--- config.mk ---
export PLATFORM = asap7
export DESIGN_NAME = mc_ctrl_fsm
export DESIGN_NICKNAME = d
export VERILOG_FILES = /design/src/rtl/mc_ctrl_fsm.sv
export SDC_FILE = /design/constraint.sdc
export NUM_CORES = 1
export LEC_CHECK = 0
export BUFFER_PORTS_ARGS = -buffer_cell BUFx2_ASAP7_75t_R
export CAP_MARGIN = 30
export CORE_ASPECT_RATIO = 1.1
export CORE_MARGIN = 2.5
export CORE_UTILIZATION = 45
export CORNER = TC
export DETAILED_ROUTE_END_ITERATION = 12
export PLACE_DENSITY = 0.69
export SYNTH_ARGS = -nofsm -noshare
export SYNTH_HDL_FRONTEND = slang
export SYNTH_SLANG_ARGS = --single-unit
--- constraint.sdc ---
# times in ps, capacitances in fF
create_clock -name clk -period 291 [get_ports clk]
set_input_delay 0 -clock clk [delete_from_list [all_inputs] [get_ports clk]]
set_output_delay 0 -clock clk [all_outputs]
set_load 5 [all_outputs]
--- src/rtl/mc_ctrl_fsm.sv ---
// Multi-cycle instruction sequencer: FETCH/DECODE/EXEC/MEM/WB with memory handshakes,
// wait timeouts, sticky trap and retired-instruction counter.
module mc_ctrl_fsm #(
    parameter int ALUOP_W = 4,
    parameter int TIMEOUT = 16,
    parameter int CNT_W   = 32
) (
    input  logic               clk,
    input  logic               rst,
    input  logic [5:0]         op,
    input  logic [5:0]         funct,
    input  logic               zero,
    input  logic               imem_ack,
    input  logic               dmem_ack,
    output logic               imem_req,
    output logic               dmem_req,
    output logic               mem_write,
    output logic               ir_write,
    output logic               pc_write,
    output logic               reg_write,
    output logic [ALUOP_W-1:0] aluop,
    output logic               s_ext,
    output logic               s_a,
    output logic               s_b,
    output logic [1:0]         s_num_write,
    output logic [1:0]         s_data_write,
    output logic [1:0]         s_npc,
    output logic [2:0]         state,
    output logic               trap,
    output logic [1:0]         trap_cause,
    output logic [CNT_W-1:0]   retire_cnt
);
    typedef enum logic [2:0] {
        S_FETCH = 3'd0, S_DECODE = 3'd1, S_EXEC = 3'd2,
        S_MEM = 3'd3, S_WB = 3'd4, S_TRAP = 3'd5
    } state_t;
    typedef enum logic [2:0] {C_ALU, C_JAL, C_LW, C_SW, C_BEQ, C_J, C_JR} cls_t;

    localparam logic [1:0] NUM_RT = 2'd0, NUM_RD = 2'd1, NUM_R31 = 2'd2;
    localparam logic [1:0] DW_ALU = 2'd0, DW_MEM = 2'd1, DW_NPC = 2'd2;
    localparam logic [1:0] N_NPC = 2'd0, BEQ_NPC = 2'd1, J_NPC = 2'd2, JR_NPC = 2'd3;
    localparam logic [3:0] ALU_ADD = 4'd0, ALU_SUB = 4'd1, ALU_AND = 4'd2, ALU_OR = 4'd3,
                           ALU_SLT = 4'd4, ALU_SLL = 4'd5, ALU_LUI = 4'd6;
    localparam int WCNT_W = (TIMEOUT > 1) ? $clog2(TIMEOUT) : 1;
    localparam logic [WCNT_W-1:0] WLAST = WCNT_W'((TIMEOUT == 0) ? 0 : TIMEOUT - 1);

    state_t              state_q;
    cls_t                cls_q;
    logic [3:0]          alu_q;
    logic                ext_q, sa_q, sb_q;
    logic [1:0]          num_q, data_q, npc_q;
    logic [WCNT_W-1:0]   wcnt_q;
    logic                trap_q;
    logic [1:0]          cause_q;
    logic [CNT_W-1:0]    retire_q;

    logic       dec_legal, dec_ext, dec_a, dec_b;
    cls_t       dec_cls;
    logic [3:0] dec_alu;
    logic [1:0] dec_num, dec_data, dec_npc;
    logic       retire;
    logic       wait_expired;

    // Single-cycle decode table, captured into the latched selects during DECODE.
    always_comb begin
        dec_legal = 1'b1;
        dec_cls   = C_ALU;
        dec_alu   = ALU_ADD;
        dec_ext   = 1'b1;
        dec_a     = 1'b0;
        dec_b     = 1'b1;
        dec_num   = NUM_RT;
        dec_data  = DW_ALU;
        dec_npc   = N_NPC;
        case (op)
            6'h00: begin
                dec_b   = 1'b0;
                dec_num = NUM_RD;
                case (funct)
                    6'h20, 6'h21: dec_alu = ALU_ADD;
                    6'h23:        dec_alu = ALU_SUB;
                    6'h24:        dec_alu = ALU_AND;
                    6'h25:        dec_alu = ALU_OR;
                    6'h2A:        dec_alu = ALU_SLT;
                    6'h00: begin dec_alu = ALU_SLL; dec_a = 1'b1; end
                    6'h08: begin dec_cls = C_JR; dec_npc = JR_NPC; end
                    default:      dec_legal = 1'b0;
                endcase
            end
            6'h08, 6'h09: dec_alu = ALU_ADD;
            6'h0C: begin dec_alu = ALU_AND; dec_ext = 1'b0; end
            6'h0D: begin dec_alu = ALU_OR;  dec_ext = 1'b0; end
            6'h0F: begin dec_alu = ALU_LUI; dec_ext = 1'b0; end
            6'h23: begin dec_cls = C_LW; dec_data = DW_MEM; end
            6'h2B: dec_cls = C_SW;
            6'h02: begin dec_cls = C_J; dec_npc = J_NPC; end
            6'h03: begin
                dec_cls  = C_JAL;
                dec_npc  = J_NPC;
                dec_num  = NUM_R31;
                dec_data = DW_NPC;
            end
            6'h04: begin dec_cls = C_BEQ; dec_alu = ALU_SUB; dec_b = 1'b0; dec_npc = BEQ_NPC; end
            default: dec_legal = 1'b0;
        endcase
    end

    assign wait_expired = (TIMEOUT != 0) && (wcnt_q == WLAST);

    always_comb begin
        imem_req  = 1'b0;
        dmem_req  = 1'b0;
        mem_write = 1'b0;
        ir_write  = 1'b0;
        pc_write  = 1'b0;
        reg_write = 1'b0;
        retire    = 1'b0;
        s_npc     = npc_q;
        if (!rst) begin
            case (state_q)
                S_FETCH: begin
                    imem_req = 1'b1;
                    ir_write = imem_ack;
                end
                S_EXEC: begin
                    if (cls_q == C_BEQ || cls_q == C_J || cls_q == C_JR) begin
                        pc_write = 1'b1;
                        retire   = 1'b1;
                    end
                    if (cls_q == C_BEQ && !zero) s_npc = N_NPC;
                end
                S_MEM: begin
                    dmem_req  = 1'b1;
                    mem_write = (cls_q == C_SW);
                    if (dmem_ack && cls_q == C_SW) begin
                        pc_write = 1'b1;
                        retire   = 1'b1;
                    end
                end
                S_WB: begin
                    reg_write = 1'b1;
                    pc_write  = 1'b1;
                    retire    = 1'b1;
                end
                default: ;
            endcase
        end
    end

    always_ff @(posedge clk) begin
        if (rst) begin
            state_q  <= S_FETCH;
            cls_q    <= C_ALU;
            alu_q    <= '0;
            ext_q    <= 1'b0;
            sa_q     <= 1'b0;
            sb_q     <= 1'b0;
            num_q    <= '0;
            data_q   <= '0;
            npc_q    <= '0;
            wcnt_q   <= '0;
            trap_q   <= 1'b0;
            cause_q  <= '0;
            retire_q <= '0;
        end else begin
            if (retire) retire_q <= retire_q + 1'b1;
            case (state_q)
                S_FETCH: begin
                    if (imem_ack) state_q <= S_DECODE;
                    else if (wait_expired) begin
                        state_q <= S_TRAP;
                        trap_q  <= 1'b1;
                        cause_q <= 2'b10;
                    end else wcnt_q <= wcnt_q + 1'b1;
                end
                S_DECODE: begin
                    if (dec_legal) begin
                        state_q <= S_EXEC;
                        cls_q   <= dec_cls;
                        alu_q   <= dec_alu;
                        ext_q   <= dec_ext;
                        sa_q    <= dec_a;
                        sb_q    <= dec_b;
                        num_q   <= dec_num;
                        data_q  <= dec_data;
                        npc_q   <= dec_npc;
                    end else begin
                        state_q <= S_TRAP;
                        trap_q  <= 1'b1;
                        cause_q <= 2'b01;
                    end
                end
                S_EXEC: begin
                    wcnt_q <= '0;
                    case (cls_q)
                        C_BEQ, C_J, C_JR: state_q <= S_FETCH;
                        C_LW, C_SW:       state_q <= S_MEM;
                        default:          state_q <= S_WB;
                    endcase
                end
                S_MEM: begin
                    if (dmem_ack) begin
                        wcnt_q  <= '0;
                        state_q <= (cls_q == C_SW) ? S_FETCH : S_WB;
                    end else if (wait_expired) begin
                        state_q <= S_TRAP;
                        trap_q  <= 1'b1;
                        cause_q <= 2'b11;
                    end else wcnt_q <= wcnt_q + 1'b1;
                end
                S_WB: begin
                    wcnt_q  <= '0;
                    state_q <= S_FETCH;
                end
                S_TRAP: ;
                default: begin
                    state_q <= S_TRAP;
                    trap_q  <= 1'b1;
                    cause_q <= 2'b01;
                end
            endcase
        end
    end

    assign aluop        = ALUOP_W'(alu_q);
    assign s_ext        = ext_q;
    assign s_a          = sa_q;
    assign s_b          = sb_q;
    assign s_num_write  = num_q;
    assign s_data_write = data_q;
    assign state        = state_q;
    assign trap         = trap_q;
    assign trap_cause   = cause_q;
    assign retire_cnt   = retire_q;
endmodule

==> impl_metrics.env, run 1 <==
export IMPL_fill_cells=584
export IMPL_clkSlewWorstSetupHoldPaths_ps=29
export IMPL_grt_usage_pct=5.964
export IMPL_path_buf_inv=2
export IMPL_power_density_nw_per_um2=8804
export IMPL_r2r_end="retire_cnt[22]$_SDFFE_PP0P_"
export IMPL_ys_ff_latch=56
export IMPL_ir_drop_mv=4.502
export IMPL_reg2reg_depth=8
export IMPL_ys_seq_area_share_pct=32.20
export IMPL_yosysWarningCount=1
export IMPL_arrival_ps=364
export IMPL_rows=40
export IMPL_cts_root_buf="BUFx4"
export IMPL_areaGrowthSynthToFinish_pct=31.46
export IMPL_cts_sinks=56
export IMPL_path_cells="OR5x1, OR5x1, NOR2x1, OAI21x1, BUFx6f, BUFx6f, OA21x2, OA21x2"
export IMPL_min_path_type="in -> reg"
export IMPL_vias=4421
export IMPL_holdPathEnd="s_num_write[1]$_SDFFE_PP0P_"
export IMPL_postLayoutSetupSlackWorst_ps=-13.84
export IMPL_crit_family="simple AND/OR/NAND/NOR gates"
export IMPL_synth_distinct_cells=33
export IMPL_vias_per_cell=6.709
export IMPL_cp_max_fo=5
export IMPL_syn_num_nets=444
export IMPL_p_comb_share_pct=37.9
export IMPL_syn_avg_cell_area_sq_um=0.1188
export IMPL_power_switching_mw=0.2035
export IMPL_hold_violations=0
export IMPL_grt_pass1_wl_um=1966
export IMPL_r2r_start="retire_cnt[3]$_SDFFE_PP0P_"
export IMPL_worstMarginPinSlew_ps=69.64
export IMPL_period_share_pct=104.8
export IMPL_cp_slowest_cell="DFFHQNx1"
export IMPL_synth_area_sq_um=50.71
export IMPL_path_class="reg -> reg"
export IMPL_internal_power_mw=0.3833
export IMPL_fp_dieW_um=15.12
export IMPL_numCtsBuffers=5
export IMPL_yosysTopAreaCellShare_pct=32.20
export IMPL_switching_share_pct=34.68
export IMPL_ios=74
export IMPL_violations="negative setup slack"
export IMPL_dp_hpwl_um=976.2
export IMPL_diodes=0
export IMPL_htreeDepth=2
export IMPL_drt_total_wl_um=1266
export IMPL_slew_viol_final=0
export IMPL_fin_nets=597
export IMPL_drt_iter0_markers=56
export IMPL_p_seq_share_pct=44.7
export IMPL_fmax_mhz=3280
export IMPL_hold_path_startpoint="rst"
export IMPL_rsz0062_at_grt="true"
export IMPL_drc=0
export IMPL_overflow=0
export IMPL_port_buffers=72
export IMPL_drive_gt1_share_pct=45.77
export IMPL_drtPass1Iterations=4
export IMPL_insertion_delay_ps=60
export IMPL_coreArea_sq_um=108.5
export IMPL_cp_required_ps=350
export IMPL_tns_ps=-183.2
export IMPL_synth_area_leaders="DFFHQNx1 (32%), INVx1 (6.5%), OA21x2 (6.0%), OR3x1 (4.3%), NOR2x1 (4.1%)"
export IMPL_period_needed_ps=304.8
export IMPL_ys_flop_type="DFFHQNx1"
export IMPL_hold_path_depth=4
export IMPL_drv_cap=0
export IMPL_leakage_nw=70.57
export IMPL_setup_viol=22
export IMPL_max_slew_margin_pct=78.24
export IMPL_grt_pass1_vias=4098
export IMPL_regToRegSetupSlack_ps=-14
export IMPL_clkPwrFrac_pct=17.4
export IMPL_fin_worst_skew_ps=4.553
export IMPL_start_kind="flop"
export IMPL_die_area_sq_um=243.9
export IMPL_outcome="complete, but fails checks"
export IMPL_grt_max_degree=22
export IMPL_ant_nets=0
export IMPL_clockBufferDepth=2
export IMPL_start_util_pct=46.75
export IMPL_multi_input_area_sq_um=29.95
export IMPL_pre_cts_ws_ps=-34.05
export IMPL_synth_cells=427
export IMPL_cp_depth=8
export IMPL_regArea_sq_um=16.33
export IMPL_synth_top_area_cell="DFFHQNx1"
export IMPL_cts_tree="built"
export IMPL_die_y_um=16.13
export IMPL_gp_congestion=0.5199
export IMPL_cpPeakStageDelay_ps=59
export IMPL_async_flop_share_pct=0
export IMPL_drt_wirelength_per_cell_um=1.921
export IMPL_cp_end_kind="flop"
==> kinds of logic (layout without fill, tap and decap cells) <==
logic type / after synthesis / count (layout) / synth area share, %
simple gates: 156 / 156 / 29.56
compound gates: 110 / 112 / 26.60
buf+inv: 100 / 250 / 10.29
flops: 56 / 56 / 32.20
xor+xnor: 4 / 4 / 1.265
other cells: 1 / 1 / 0.08626
==> cells in the final DEF, fill, tap and decap left out, drive strengths merged, types with 5 or more instances in the layout <==
| cell | count |
|---|---|
| OR3 | 25 |
| AOI211 | 6 |
| AND5 | 5 |
| OR4 | 20 |
| OAI21 | 12 |
| OA31 | 5 |
| AND2 | 17 |
| NAND2 | 15 |
| AND4 | 7 |
| AOI221 | 6 |
| BUF | 172 |
| AOI21 | 15 |
| OA21 | 31 |
| AO21 | 19 |
| DFFHQN | 56 |
| INV | 78 |
| NOR3 | 5 |
| OA211 | 12 |
| OR2 | 10 |
| NOR2 | 25 |
| OR5 | 12 |
| AND3 | 15 |
==> repair_timing <==
item | in CTS | in global routing
setup buffers | 11 | 12
setup endpoints to repair | 31 | 31
pin swaps | 19 | 12
hold buffers | 16 | 1
gates cloned | 3 | 1
resized for setup | 11 | 10
hold endpoints to repair | 20 | 1
==> worst max-delay path by stage <==
stage	to	startpoint	slack [ps]
floorplan	retire_cnt[13]$_SDFFE_PP0P_	retire_cnt[2]$_SDFFE_PP0P_	-33
global placement	retire_cnt[13]$_SDFFE_PP0P_	retire_cnt[6]$_SDFFE_PP0P_	-30
detailed placement	retire_cnt[13]$_SDFFE_PP0P_	retire_cnt[6]$_SDFFE_PP0P_	-34
CTS	retire_cnt[13]$_SDFFE_PP0P_	retire_cnt[2]$_SDFFE_PP0P_	-14
global route	retire_cnt[22]$_SDFFE_PP0P_	retire_cnt[6]$_SDFFE_PP0P_	-18
finish	retire_cnt[22]$_SDFFE_PP0P_	retire_cnt[3]$_SDFFE_PP0P_	-14
==> worst register-to-register path, delay by kind of cell (launching register included) <==
family | cells | stage delay, ps
buffers and inverters | 2 | 45
AOI/OAI and AO/OA | 3 | 70
DFF | 1 | 59
and+or+nand+nor | 3 | 131
==> sequential cells by signal, indices dropped and copies added, names as in the netlist <==
| register | flops |
|---|---|
| s_b | 1 |
| trap_cause | 2 |
| aluop | 3 |
| wcnt_q | 4 |
| trap | 1 |
| state | 3 |
| retire_cnt | 32 |
| s_num_write | 2 |
| s_a | 1 |
| s_data_write | 1 |
| s_ext | 1 |
| cls_q | 3 |
| npc_q | 2 |
==> cells in the mapped netlist (2+ instances only) <==
cell	instances
INVx1	75
DFFHQNx1	56
OA21x2	30
OR3x1	25
NOR2x1	24
AO21x1	19
BUFx2	19
OR4x1	18
AND2x2	17
AND3x1	15
AOI21x1	15
NAND2x1	15
OAI21x1	12
OR5x1	12
OA211x2	11
OR2x2	10
AND4x1	7
AOI211x1	6
AOI221x1	6
AND5x1	5
NOR3x1	5
OA31x2	5
XNOR2x2	4
AO221x1	3
BUFx3	3
INVx3	2
OR4x2	2
==> cell type report <==
class                           count  area share, %
Timing Repair Buffer              167          20.84
Clock buffer                        5         0.7655
Inverter                           77          5.293
Tie cell                            1        0.06562
Tap cell                           80          3.500
Multi-Input combinational cell    272          44.93
Sequential cell                    56          24.50
Clock inverter                      1         0.1094
==> layer usage <==
| layer | global-route usage [%] | wire length, um | vias up |
|---|---|---|---|
| M3 | 12.90 | 662 | 244 |
| M2 | 11.59 | 429 | 2340 |
| M4 | 2.785 | 133 | 46 |
| M6 | 0 | 0 | 0 |
| M1 | - | - | 1791 |
| M5 | 1.459 | 42 | 0 |
| M7 | 0 | 0 | - |
==> power by group through the flow <==
stage                     Clock [mW]  Sequential [mW]  Combinational, mW
final                          0.102            0.262              0.222
after global routing           0.110            0.264              0.233
after CTS                      0.103            0.263              0.215
after detailed placement           0            0.273              0.206
after global placement             0            0.273              0.206
after floorplan                    0            0.272              0.157
==> per-stage QoR <==
stage	instance area, sq um	instances	power [mW]	hold WS (ps)	util [%]
2_1_floorplan	51.04	427	0.4293	12.08	-
3_3_place_gp	61.57	611	0.4788	37.90	56.76
3_5_place_dp	61.57	611	0.4797	37.73	56.76
4_1_cts	65.03	647	0.5816	0.06892	59.95
5_1_grt	66.66	659	0.6068	4.154	61.45
6_report	66.66	659	0.5869	2.979	61.45
No activity file was read; power rests on OpenSTA's default activity.
==> run 2: changes to the inputs <==
PLACE_DENSITY = 0.66   (was 0.69)
SKIP_LAST_GASP = 1   (was default)
clock period = 290 ps   (was 291 ps; I/O delays follow)
==> run 2 against run 1 <==
Net effect: the run still ends with negative setup slack unresolved; register-to-register slack about the same; fmax is 0.81% higher; routed wire length grew 0.47%; sequential power about the same; clock skew fell by 0.59 ps; hold slack better by 1.3 ps; largest power group unchanged; non-clock buffer count is 3 lower; critical endpoint is now retire_cnt[13]$_SDFFE_PP0P_; via count fell by 1.9%; global-route usage up 0.15 points.
==> impl_metrics.env, run 2 (synthesis gave the netlist of run 1 again) <==
export IMPL_m4WireLength_um=120
export IMPL_power_density_nw_per_um2=9188
export IMPL_insertion_delay_ps=61
export IMPL_placed_cells=605
export IMPL_clockBufferDepth=2
export IMPL_dr_wl_m3_um=670
export IMPL_slew_viol_final=0
export IMPL_mostFrequentLayoutCells="BUFx2 (89), INVx1 (73), BUFx3 (71)"
export IMPL_dp_hpwl_um=943.1
export IMPL_grt_max_degree=35
export IMPL_final_cells=658
export IMPL_cts_root_buf="BUFx4"
export IMPL_drv_cap=0
export IMPL_violations="negative setup slack"
export IMPL_fill_cells=620
export IMPL_grt_pass1_wl_um=1975
export IMPL_final_common_cell="BUFx2"
export IMPL_areaGrowthSynthToFinish_pct=30.97
export IMPL_postLayoutSetupSlackWorst_ps=-12.39
export IMPL_outcome="complete, but fails checks"
export IMPL_ios=74
export IMPL_fmax_mhz=3307
export IMPL_fin_nets=594
export IMPL_placed_area_sq_um=60.93
export IMPL_rsz0062_at_grt="true"
export IMPL_start_kind="flop"
export IMPL_ir_drop_mv=4.992
export IMPL_fin_worst_skew_ps=3.966
export IMPL_hold_slack_ps=4.277
export IMPL_period_needed_ps=302.4
export IMPL_crit_family="simple AND/OR/NAND/NOR gates"
export IMPL_grt_usage_pct=6.112
export IMPL_path_cells="OR5x1, OR5x1, OR3x1, AO21x2, OR5x1, OAI21x1"
export IMPL_cp_max_fo=8
export IMPL_final_cell_area_sq_um=66.41
export IMPL_diodes=0
export IMPL_htreeDepth=2
export IMPL_regArea_sq_um=16.33
export IMPL_ant_nets=0
export IMPL_fp_dieW_um=15.12
export IMPL_clkSlewWorstSetupHoldPaths_ps=30
export IMPL_drt_iter0_markers=105
export IMPL_multi_input_area_sq_um=29.99
export IMPL_drtPass1Iterations=4
export IMPL_die_area_sq_um=243.9
export IMPL_cp_required_ps=338
export IMPL_vias=4338
export IMPL_coreArea_sq_um=108.5
export IMPL_cp_slowest_cell="DFFHQNx1"
export IMPL_path_buf_inv=0
export IMPL_drt_wirelength_per_cell_um=1.933
export IMPL_cts_tree="built"
export IMPL_port_buffers=72
export IMPL_gp_congestion=0.5222
export IMPL_worstMarginPinSlew_ps=135.7
export IMPL_largest_register_ffs=32
export IMPL_drt_total_wl_um=1272
export IMPL_period_share_pct=104.3
export IMPL_arrival_ps=351
export IMPL_vias_per_cell=6.593
export IMPL_numCtsBuffers=5
export IMPL_leakage_nw=69.86
export IMPL_max_slew_margin_pct=57.61
export IMPL_start_util_pct=46.75
export IMPL_drive_gt1_share_pct=45.67
export IMPL_cts_sinks=56
export IMPL_drc=0
export IMPL_min_path_type="in -> reg"
export IMPL_die_y_um=16.13
export IMPL_pre_cts_ws_ps=-28.03
export IMPL_cpMostUsedCell="OR5x1"
export IMPL_path_class="reg -> reg"
export IMPL_rows=40
export IMPL_setup_viol=18
export IMPL_routedLengthm2_um=443
export IMPL_overflow=0
export IMPL_cpPeakStageDelay_ps=57
export IMPL_hold_violations=0
export IMPL_grt_pass1_vias=4173
export IMPL_cp_end_kind="flop"
export IMPL_p_total_mw=0.6102
-- run 2: repair_timing --
item / 4_1_cts / 5_1_grt
setup buffers: 8 / 17
gates cloned: 2 / 1
hold buffers: 18 / 0
pin swaps: 11 / 16
resized for setup: 10 / 9
endpoints found under the setup margin: 27 / 30
hold endpoints to repair: 13 / 0
-- run 2: per-stage QoR --
| stage | setup TNS (ps) | util (%) |
|---|---|---|
| after floorplan | -275.8 | - |
| after global placement | -99.87 | 56.17 |
| after detailed placement | -152.8 | 56.17 |
| after CTS | -127.8 | 59.27 |
| after global routing | -223.7 | 61.22 |
| final | -107.5 | 61.22 |
-- run 2: layer usage --
metal / vias up / track usage (%) / part of all wire [%]
M1: 1788 / - / -
M2: 2315 / 11.65 / 35
M3: 185 / 13.16 / 53
M4: 50 / 3.155 / 9.4
M5: 0 / 1.556 / 3.0
M6: 0 / 0 / 0
M7: - / 0 / 0
-- run 2: layout make-up --
class / instances / share of cell area (%)
clock buffer: 8 / 1.164
inverter: 77 / 5.291
multi-input combinational: 272 / 45.16
sequential: 56 / 24.59
tap: 80 / 3.513
tie: 1 / 0.06586
timing repair buffer: 164 / 20.22
-- run 2: worst register-to-register path, stage by stage (launching register included) --
cell      delay [ps]
DFFHQNx1          57
OR5x1             54
OR5x1             51
OR3x1             34
AO21x2            37
OR5x1             47
OAI21x1           10
-- run 2: path summary, 6_finish.rpt --
kind                              startpoint                          end  slack (ps)  cells after the start
hold reg to reg            trap$_SDFFE_PP0P_            trap$_SDFFE_PP0P_          54                      1
hold / removal                           rst  retire_cnt[19]$_SDFFE_PP0P_           4                      5
setup reg to reg  retire_cnt[2]$_SDFFE_PP0P_  retire_cnt[13]$_SDFFE_PP0P_         -12                      6
setup / recovery  retire_cnt[2]$_SDFFE_PP0P_  retire_cnt[13]$_SDFFE_PP0P_         -12                      6
-- run 2: power by group --
part	internal, mW	leakage (nW)	switching [mW]
logic	0.104	56.7	0.126
clock network	0.0446	0.870	0.0721
registers	0.252	12.3	0.0116
==> run 3: changes to the inputs <==
clock period = 295 ps   (was 290 ps; I/O delays follow)
==> run 3 against run 2 <==
Net effect: the flow still finishes with violations (negative setup slack); register-to-register slack improved by 6 ps; combinational power fell by 6%; cell area fell by 2.1%; largest power group unchanged.
==> impl_metrics.env, run 3 (synthesis gave the netlist of run 1 again) <==
export IMPL_violations="negative setup slack"
export IMPL_path_buf_inv=1
export IMPL_max_slew_margin_pct=68.27
export IMPL_cts_sinks=56
export IMPL_path_class="reg -> reg"
export IMPL_ios=74
export IMPL_die_y_um=16.13
export IMPL_cpPeakStageDelay_ps=57
export IMPL_numCtsBuffers=5
export IMPL_period_share_pct=102.3
export IMPL_power_density_nw_per_um2=9095
export IMPL_drc=0
export IMPL_cp_max_fo=10
export IMPL_mostFrequentLayoutCells="BUFx2 (88), INVx1 (73), BUFx3 (55)"
export IMPL_slew_viol_final=0
export IMPL_drt_wirelength_per_cell_um=1.928
export IMPL_ant_nets=0
export IMPL_clockBufferDepth=2
export IMPL_vias=4272
export IMPL_final_common_cell="BUFx2"
export IMPL_drive_gt1_share_pct=44.66
export IMPL_drt_iter0_markers=81
export IMPL_final_cell_area_sq_um=65.01
export IMPL_die_area_sq_um=243.9
export IMPL_fin_util_pct=59.93
export IMPL_min_path_type="in -> reg"
export IMPL_outcome="complete, but fails checks"
export IMPL_setup_viol=18
export IMPL_fin_worst_skew_ps=3.993
export IMPL_htreeDepth=2
export IMPL_coreArea_sq_um=108.5
export IMPL_arrival_ps=351
export IMPL_start_kind="flop"
export IMPL_path_cells="OR5x1, OR5x1, NOR2x1, OAI21x1, BUFx6f, OR4x1, AOI21x1"
export IMPL_rows=40
export IMPL_overflow=0
export IMPL_gp_congestion=0.5159
export IMPL_dp_hpwl_um=941.5
export IMPL_crit_family="simple AND/OR/NAND/NOR gates"
export IMPL_worstMarginPinSlew_ps=101.5
export IMPL_cts_tree="built"
export IMPL_grt_pass1_vias=4131
export IMPL_postLayoutSetupSlackWorst_ps=-6.755
export IMPL_areaGrowthSynthToFinish_pct=28.21
export IMPL_regArea_sq_um=16.36
export IMPL_clkSlewWorstSetupHoldPaths_ps=32
export IMPL_multi_input_area_sq_um=30.01
export IMPL_m4WireLength_um=118
export IMPL_start_util_pct=46.75
export IMPL_leakage_nw=66.59
export IMPL_grt_pass1_wl_um=1992
export IMPL_cp_required_ps=345
export IMPL_rsz0062_at_grt="true"
export IMPL_drv_cap=0
export IMPL_grt_max_degree=30
export IMPL_grt_usage_pct=6.127
export IMPL_dr_wl_m3_um=644
export IMPL_diodes=0
export IMPL_fp_dieW_um=15.12
export IMPL_ir_drop_mv=4.746
export IMPL_drt_total_wl_um=1238
export IMPL_fin_nets=578
export IMPL_cts_root_buf="BUFx4"
export IMPL_cp_end_kind="flop"
export IMPL_port_buffers=72
export IMPL_placed_area_sq_um=60.49
export IMPL_hold_violations=0
export IMPL_cpMostUsedCell="OR5x1"
export IMPL_cp_slowest_cell="DFFHQNx1"
export IMPL_drtPass1Iterations=4
export IMPL_insertion_delay_ps=61
export IMPL_largest_register_ffs=32
export IMPL_vias_per_cell=6.654
export IMPL_period_needed_ps=301.8
export IMPL_fill_cells=620
export IMPL_routedLengthm2_um=435
export IMPL_hold_slack_ps=4.630
export IMPL_fmax_mhz=3314
## run 3: path summary, 6_finish.rpt
check | startpoint | endpoint | slack, ps | cells after the start
worst max-delay path | retire_cnt[6]$_SDFFE_PP0P_ | retire_cnt[30]$_SDFFE_PP0P_ | -7 | 7
worst max register to register | retire_cnt[6]$_SDFFE_PP0P_ | retire_cnt[30]$_SDFFE_PP0P_ | -7 | 7
worst min-delay path | rst | retire_cnt[19]$_SDFFE_PP0P_ | 5 | 4
worst min register to register | trap$_SDFFE_PP0P_ | trap$_SDFFE_PP0P_ | 54 | 1
## run 3: per-layer routing
layer | vias up | GRT usage [%] | part of all wire, %
M1 | 1755 | - | -
M5 | 0 | 1.556 | 3.2
M6 | 0 | 0 | 0
M3 | 203 | 13.08 | 52
M2 | 2267 | 11.93 | 35
M7 | - | 0 | 0
M4 | 47 | 3.010 | 9.5
## run 3: power breakdown
group	switching, mW	internal, mW
clock network	0.0741	0.0408
logic	0.122	0.0945
registers	0.0118	0.248
total	0.208	0.383
## run 3: cell type report
| class | count | share of cell area [%] |
|---|---|---|
| well taps | 80 | 3.588 |
| clock inverters | 2 | 0.2691 |
| flip-flops and latches | 56 | 25.16 |
| repair buffers | 148 | 18.39 |
| clock buffers | 6 | 0.9643 |
| inverters | 77 | 5.405 |
| multi-input cells | 272 | 46.15 |
| tie cells | 1 | 0.06728 |
## run 3: repair_timing
| item | CTS | global route |
|---|---|---|
| cloned | 3 | 0 |
| resized for setup | 14 | 5 |
| hold buffers | 19 | 0 |
| hold endpoints to repair | 16 | 0 |
| endpoints found under the setup margin | 25 | 29 |
| setup buffers | 6 | 8 |
| pin swaps | 14 | 9 |
## run 3: stage by stage
| step | instances | TNS [ps] | power [mW] | worst slack, ps |
|---|---|---|---|---|
| 6_report | 642 | -66.70 | 0.5913 | -6.755 |
| 5_1_grt | 642 | -238.8 | 0.6128 | -18.97 |
| 4_1_cts | 636 | -256.4 | 0.5875 | -15.69 |
| 3_5_place_dp | 600 | -163.6 | 0.4711 | -25.12 |
| 3_3_place_gp | 600 | -125.2 | 0.4698 | -23.07 |
| 2_1_floorplan | 427 | -177.2 | 0.4235 | -28.52 |
## run 3: worst min-delay path, delay by kind of cell
family        cells  cell delay [ps]
buf+inv           2               56
simple gates      2               28
